## src/rtl/serial_add_pkg.sv

```systemverilog
// Shared definitions for the bit-serial add controller: FSM state encoding
// and the default operand width.
package serial_add_pkg;

    // Default operand/result width in bits (must be >= 2).
    localparam int SERIAL_ADD_WIDTH = 4;

    // Controller states.
    typedef enum logic [1:0] {
        IDLE = 2'd0,
        RUN  = 2'd1,
        DONE = 2'd2
    } state_e;

endpackage

```

## src/rtl/serial_fa_cell.sv

```systemverilog
// Combinational 1-bit full adder. The serial controller time-multiplexes
// this single cell over all operand bits.
module serial_fa_cell (
    input  logic a_i,
    input  logic b_i,
    input  logic cin_i,
    output logic s_o,
    output logic c_o
);

    // Sum and carry of three input bits.
    always_comb begin
        s_o = a_i ^ b_i ^ cin_i;
        c_o = (a_i & b_i) | (a_i & cin_i) | (b_i & cin_i);
    end

endmodule

```

## src/rtl/serial_add_ctrl.sv

```systemverilog
// Bit-serial add controller. Sequences one full-adder cell over WIDTH cycles,
// LSB first, and registers the WIDTH-bit sum and final carry.
// Optional feature: define SERIAL_ADD_SUB_EN to build in subtraction
// (sub=1 computes a-b mod 2^WIDTH, cout=1 meaning no borrow).
//
// Handshake: start is sampled only in IDLE or DONE; the edge that samples it
// high captures a, b and sub and moves to RUN. busy is high for exactly WIDTH
// cycles, then done pulses for one cycle while sum/cout hold the new result.
// start during RUN is ignored; back-to-back starts are accepted from DONE.
module serial_add_ctrl
    import serial_add_pkg::*;
#(
    parameter int WIDTH = SERIAL_ADD_WIDTH,
    parameter int CNT_W = $clog2(WIDTH)
) (
    input  logic             clk,
    input  logic             reset,
    input  logic             start,
    input  logic [WIDTH-1:0] a,
    input  logic [WIDTH-1:0] b,
    input  logic             sub,
    output logic             busy,
    output logic             done,
    output logic [WIDTH-1:0] sum,
    output logic             cout
);

    state_e             state_q;
    logic [WIDTH-1:0]   a_sr_q;
    logic [WIDTH-1:0]   b_sr_q;
    logic [WIDTH-1:0]   s_sr_q;
    logic               carry_q;
    logic [CNT_W-1:0]   cnt_q;
    logic               busy_q;
    logic               done_q;
    logic [WIDTH-1:0]   sum_q;
    logic               cout_q;

    // Values loaded into the B shift register and carry flip-flop on accept.
    logic [WIDTH-1:0]   b_load_d;
    logic               carry_load_d;

    // Full-adder cell outputs for the current bit.
    logic               fa_s;
    logic               fa_c;

    // The LSB of the sum shift register is overwritten by the incoming bit
    // on the completion edge, so it is never read.
    logic               unused_s_lsb;
    assign unused_s_lsb = s_sr_q[0];

`ifdef SERIAL_ADD_SUB_EN
    // Subtraction as a + ~b + 1: invert B and seed the carry with 1.
    always_comb begin
        b_load_d     = sub ? ~b : b;
        carry_load_d = sub;
    end
`else
    logic unused_sub;
    assign unused_sub = sub;

    // Addition only: operands load unchanged with a zero carry-in.
    always_comb begin
        b_load_d     = b;
        carry_load_d = 1'b0;
    end
`endif

    serial_fa_cell u_fa (
        .a_i   (a_sr_q[0]),
        .b_i   (b_sr_q[0]),
        .cin_i (carry_q),
        .s_o   (fa_s),
        .c_o   (fa_c)
    );

    // Controller FSM with its datapath registers and registered outputs.
    always_ff @(posedge clk) begin
        if (reset) begin
            state_q <= IDLE;
            a_sr_q  <= '0;
            b_sr_q  <= '0;
            s_sr_q  <= '0;
            carry_q <= 1'b0;
            cnt_q   <= '0;
            busy_q  <= 1'b0;
            done_q  <= 1'b0;
            sum_q   <= '0;
            cout_q  <= 1'b0;
        end else begin
            done_q <= 1'b0;
            case (state_q)
                IDLE, DONE: begin
                    busy_q <= 1'b0;
                    if (start) begin
                        a_sr_q  <= a;
                        b_sr_q  <= b_load_d;
                        carry_q <= carry_load_d;
                        cnt_q   <= '0;
                        busy_q  <= 1'b1;
                        state_q <= RUN;
                    end else begin
                        state_q <= IDLE;
                    end
                end
                RUN: begin
                    a_sr_q  <= {1'b0, a_sr_q[WIDTH-1:1]};
                    b_sr_q  <= {1'b0, b_sr_q[WIDTH-1:1]};
                    s_sr_q  <= {fa_s, s_sr_q[WIDTH-1:1]};
                    carry_q <= fa_c;
                    cnt_q   <= cnt_q + CNT_W'(1);
                    if (cnt_q == CNT_W'(WIDTH - 1)) begin
                        sum_q   <= {fa_s, s_sr_q[WIDTH-1:1]};
                        cout_q  <= fa_c;
                        busy_q  <= 1'b0;
                        done_q  <= 1'b1;
                        state_q <= DONE;
                    end
                end
                default: begin
                    busy_q  <= 1'b0;
                    state_q <= IDLE;
                end
            endcase
        end
    end

    assign busy = busy_q;
    assign done = done_q;
    assign sum  = sum_q;
    assign cout = cout_q;

endmodule
```

## config.mk

```make
export PLATFORM = asap7
export DESIGN_NAME = serial_add_ctrl
export DESIGN_NICKNAME = d
export VERILOG_FILES = /design/src/rtl/serial_add_pkg.sv /design/src/rtl/serial_fa_cell.sv /design/src/rtl/serial_add_ctrl.sv
export SDC_FILE = /design/constraint.sdc
export NUM_CORES = 1
export LEC_CHECK = 0
export BUFFER_PORTS_ARGS = -buffer_cell BUFx2_ASAP7_75t_R
export CAP_MARGIN = 10
export CORE_MARGIN = 3
export CORE_UTILIZATION = 30
export CORNER = TC
export DETAILED_ROUTE_END_ITERATION = 12
export GPL_TIMING_DRIVEN = 1
export PLACE_DENSITY = 0.51
export SKIP_CTS_REPAIR_TIMING = 1
export SLEW_MARGIN = 20
export SYNTH_ARGS = -nofsm -noshare
export SYNTH_HDL_FRONTEND = slang
export SYNTH_SLANG_ARGS = --single-unit
```

## constraint.sdc

```tcl
# times in ps, capacitances in fF
create_clock -name clk -period 460 [get_ports clk]
set_input_delay 46 -clock clk [delete_from_list [all_inputs] [get_ports clk]]
set_output_delay 46 -clock clk [all_outputs]
set_load 1 [all_outputs]
```

* After elaboration in Yosys (flattened, before gate mapping)
Cells that the tools add are included.
** Storage, ports and cells
- Bits of input ports :: 12
- Bits in registers :: 24
- Output and inout port bits :: 7
- Word-level logic and storage cells :: 45
** Operators by class
- Equal/unequal tests :: 5
- Bitwise operators :: 8
- Mux-type cells :: 15
- Add/sub/neg operators :: 1
- Reductions and logical operators :: 6
** Operators by type and width (number)
- $pmux 4 s2 :: 2
- $mux 4 :: 2
- $pmux 2 s2 :: 2
- $mux 1 :: 5
- $eq 2x2->1 const B :: 2
- $mux 2 :: 2
- $ne 2x2->1 const B :: 2
- $pmux 1 s2 :: 2
- $reduce_and 2->1 :: 2
- $reduce_or 2->1 :: 2
- $and 1x1->1 :: 3
- $add 2x1->2 const B :: 1
- $eq 2x1->1 const B :: 1
- $logic_not 2->1 :: 1
- $or 1x1->1 :: 2
- $reduce_bool 2->1 :: 1
- $xor 1x1->1 :: 2
- $not 1->1 :: 1

* Depth between registers and ports, before layout
- Depth after elaboration :: 4
- Mapped depth :: 5
- Gate-level depth less buffers :: 4

* By module
Synthesis repeated with hierarchy kept, for this count alone.
** Unflattened totals
- Cell total of the unflattened synthesis :: 117
- Area, all modules :: 15.703 sq um
** Modules (own cells, without submodules)
- serial_add_ctrl :: cells an instance 114, sequential area each 6.415 sq um, times used 1, area each 15.353 sq um
- serial_fa_cell :: cells an instance 3, sequential area each 0.000 sq um, times used 1, area each 0.350 sq um

* Least setup slack after synthesis
Ideal clock, no wire load.
- Path type :: register -> register
- Start point :: register state_q[1]
- End point :: register sum_q[0], in the netlist sum[0]
- Arrival time :: 160.1 ps
- Buffers on the path :: 1
- Stages on the path, launching flop included :: 5
- Required time :: 438.6 ps
- Setup slack :: 278.5 ps
- Cell sequence :: DFFHQNx1 INVx2 OR4x1 BUFx6f AOI211x1
** Between the ends
- Longest elaborated chain between the ends :: 2
** RTL lines
- start: declaration :: line serial_add_ctrl.sv:28 : state_e state_q;
- start signal: assignment :: line serial_add_ctrl.sv:80 : state_q <= IDLE;
- start signal: assignment :: line serial_add_ctrl.sv:101 : state_q <= RUN;
- start signal: assignment :: line serial_add_ctrl.sv:103 : state_q <= IDLE;
- $eq 2x1->1 :: line serial_add_ctrl.sv:92 : case (state_q)
- $reduce_and 2->1 (no line)
- end signal: assignment :: line serial_add_ctrl.sv:113 : sum_q <= {fa_s, s_sr_q[WIDTH-1:1]};
- end: declaration :: line serial_add_ctrl.sv:36 : logic [WIDTH-1:0] sum_q;
No other way between the ends.
A chain may end at the register's enable or synchronous reset.

* Worst setup path in the final report
- Start point :: register state_q[1]
- End point :: register cout_q, in the netlist cout
** Between the ends
- Longest elaborated chain between the ends :: 2
** RTL lines
- $eq 2x1->1 :: line serial_add_ctrl.sv:92
- $reduce_and 2->1 (no line)
- end signal: assignment :: line serial_add_ctrl.sv:89 : cout_q <= 1'b0;
- end signal: assignment :: line serial_add_ctrl.sv:114 : cout_q <= fa_c;
- end: declaration :: line serial_add_ctrl.sv:37 : logic cout_q;
No other way between the ends.

==> parameters.txt <==
Parameter                              Value

Outcome
  Result of the run    finished, final reports clean

Global route
  GRT Total Usage    2.141%
  Global-route wire length before repair    482 µm
  Grt total ovfl    0
  Vias in the first global route    971
  Pin count of the biggest net entering global routing    19

Pwr
  Standby leakage power    14.73 nW
  Power per unit of standard cell area    5989 nW/µm²
  Worst VDD drop    1.057 mV

Drt
  M3 routed WL    149 µm
  Number of iterations in the first detailed-routing pass    2
  M4 wire len    22 µm
  Count of unresolved DRC violations after routing    0
  DR WL/cell    1.767 µm
  DRT iter0 DRCs    10
  Sum of routed wire length over all layers    311 µm
  DR top layer    M5
  Number of routed nets with antenna violations    0
  Wire length on M2    112 µm
  Per-cell via count in the routed design    5.920
  Via Count    1042

Floorplanning
  Chip Height    13.32 µm
  Initial Utilization    31.42%
  Die width    13.32 µm
  Number of ports placed on the die boundary    19
  Core Area    51.18 µm²
  Num rows    26
  Die area    177.4 µm²

Logic synthesis
  Sequential area share after synthesis    39.89%
  Netlist Area Pre-Place    16.08 µm²
  Top-count cell post-synth    DFFHQNx1
  Dominant cell type by area after synthesis    DFFHQNx1
  Synthesis warning total    1
  Number of distinct library cell variants in the gate-level netlist after synthesis    26
  Ranking of synthesized cells by instance count    DFFHQNx1 (22), INVx1 (12), OA21x2 (10)
  Area share of the largest cell type after synthesis    39.89%
  Cells after synthesis    112
  Leading post-synthesis cells by cell area    DFFHQNx1 (40%), AOI211x1 (8.7%), OA21x2 (6.3%)
  Dominant synthesized flop cell    DFFHQNx1
  Number of nets in the synthesized netlist    125
  Synthesis-stage register bit count    22
  Post-Syn Area per Cell    0.1436 µm²
  Fraction of registers with async set or reset after synthesis    0%

Placement
  Routability Congestion    0.4681
  DPL Wire Length    225.2 µm
  Worst setup slack after placement    201.4 ps
  Cell area reported after detailed placement    17.48 µm²
  Port buffer count    17

CTS
  Clock insertion delay at the later pin of the skew report    48 ps
  Clock sink count    22
  Clock Tree Root    BUFx2
  Clock tree from TritonCTS    built
  Number of clock buffers inserted by TritonCTS    3
  Reg clk slew, reported paths    39 ps
  Count of H-tree levels built during CTS    1
  Buffer levels on the longest clock path    2

Worst hold path
  Path category of the worst min-delay check    input port to register

Cells and area
  Utilization after layout    34.81%
  Area taken by multi-input logic gates    7.407 µm²
  FF/Latch Area    6.415 µm²
  Proportion of layout cells with a drive suffix above 1    41.13%
  Count of fill cells added during filler insertion    253
  Area growth from synthesis to layout    10.79%
  Diode insertion count for antenna repair    0
  NumNets Final    138
  Cell area after layout    17.82 µm²

Timing
  Remaining max-slew budget at the tightest pin    66.21%
  Final Max Tran Viols    0
  Final-layout setup total negative slack    0 ps
  Setup-failing EPs final    0
  Achievable clock frequency    3.781 GHz
  Fin crit share    57.50%
  Setup repair after global routing missed its margin    false
  Post-layout min period    264.5 ps
  Slew at the pin closest to its max-slew limit    108.1 ps
  Final hold violation count    0
  Post-route worst hold slack    25.07 ps
  Layout Skew    4.114 ps
  Setup ws final    195.5 ps

Critical path
  Critical-path cell list    INVx2, OR4x1, AOI211x1
  Element type at the critical path start    register
  CP Capture Type    register
  Data required time at the worst endpoint    497 ps
  Worst Path Arrival    301 ps
  Classification of the worst setup path    register to register
  Largest driver fanout on the critical path    16
  Largest stage delay, worst path    103 ps
  Critical path buffer and inverter count    1
  Category of cells accounting for the largest share of critical-path delay    flip-flops
  Library cell contributing the largest single delay on the critical path    DFFHQNx1

Flow run
  Number of violations of the max-capacitance limit    0
[through the flow]
| step | power (mW) | cells |
|---|---|---|
| finish | 0.1067 | 176 |
| CTS | 0.1075 | 176 |
| global route | 0.1102 | 176 |
| detailed placement | 0.08111 | 172 |
| global placement | 0.08097 | 172 |
| floorplan | 0.08114 | 112 |
[registers in the layout (all words and copies together) (netlist names), 2 cells and up]
signal / count
a_sr_q: 4
s_sr_q: 3
b_sr_q: 4
cnt_q: 2
sum: 4
[worst reg2reg max path, delay by kind of cell, from the launching register on]
family | cells | stage delay (ps)
flip-flops | 1 | 103
AND/OR/NAND/NOR | 1 | 75
buffers and inverters | 1 | 53
AO/OA/AOI/OAI | 1 | 22
[per-layer routing]
metal  GRT usage, %  vias to the layer above
M1                -                      424
M2            4.226                      551
M3            3.952                       49
M4           0.9976                       18
M5            1.329                        0
M6                0                        0
M7                0                        -
[where the power goes]
group | leakage (nW) | internal [mW] | switching (mW) | total, mW
clock network | 0.341 | 0.0107 | 0.0175 | 0.0282
registers | 4.89 | 0.0599 | 0.00164 | 0.0615
logic | 9.50 | 0.00792 | 0.00904 | 0.0170
[cell type report]
type                    instances  share of cell area (%)
inverters                      15                   4.583
flip-flops and latches         22                   36.01
well taps                      52                   8.511
clock buffers                   4                   1.882
repair buffers                 18                   7.447
multi-input cells              65                   41.57
[worst paths after layout]
check / from / to / slack [ps] / cells past startpoint
worst max-delay path: state_q[1] / cout / 196 / 3
worst min register to register: sum[1] / sum[1] / 58 / 1
worst min-delay path: a[3] / a_sr_q[3] / 25 / 3
worst max register to register: state_q[1] / cout / 196 / 3
[layout by cell type, fill, tap and decap left out, drive strengths merged]
| cell type | n |
|---|---|
| AO21 | 9 |
| OA211 | 4 |
| OR4 | 1 |
| AND3 | 4 |
| NOR2 | 9 |
| OR3 | 2 |
| AO33 | 6 |
| INV | 15 |
| AND5 | 1 |
| OA21 | 10 |
| NAND2 | 1 |
| AND2 | 2 |
| FA | 1 |
| BUF | 22 |
| AOI211 | 8 |
| DFFHQN | 22 |
| AND4 | 5 |
| AO32 | 1 |
| AOI21 | 1 |
[logic make-up (layout without fill, tap and decap cells)]
logic type                 after synthesis  in the layout  share of synthesized area [%]
AOI/OAI and AO/OA                       39             39                          30.10
adders and majority gates                1              1                          1.269
buffers and inverters                   25             37                          14.05
DFF                                     22             22                          39.89
and+or+nand+nor                         25             25                          14.69
Power figures use the tool's default switching activity.
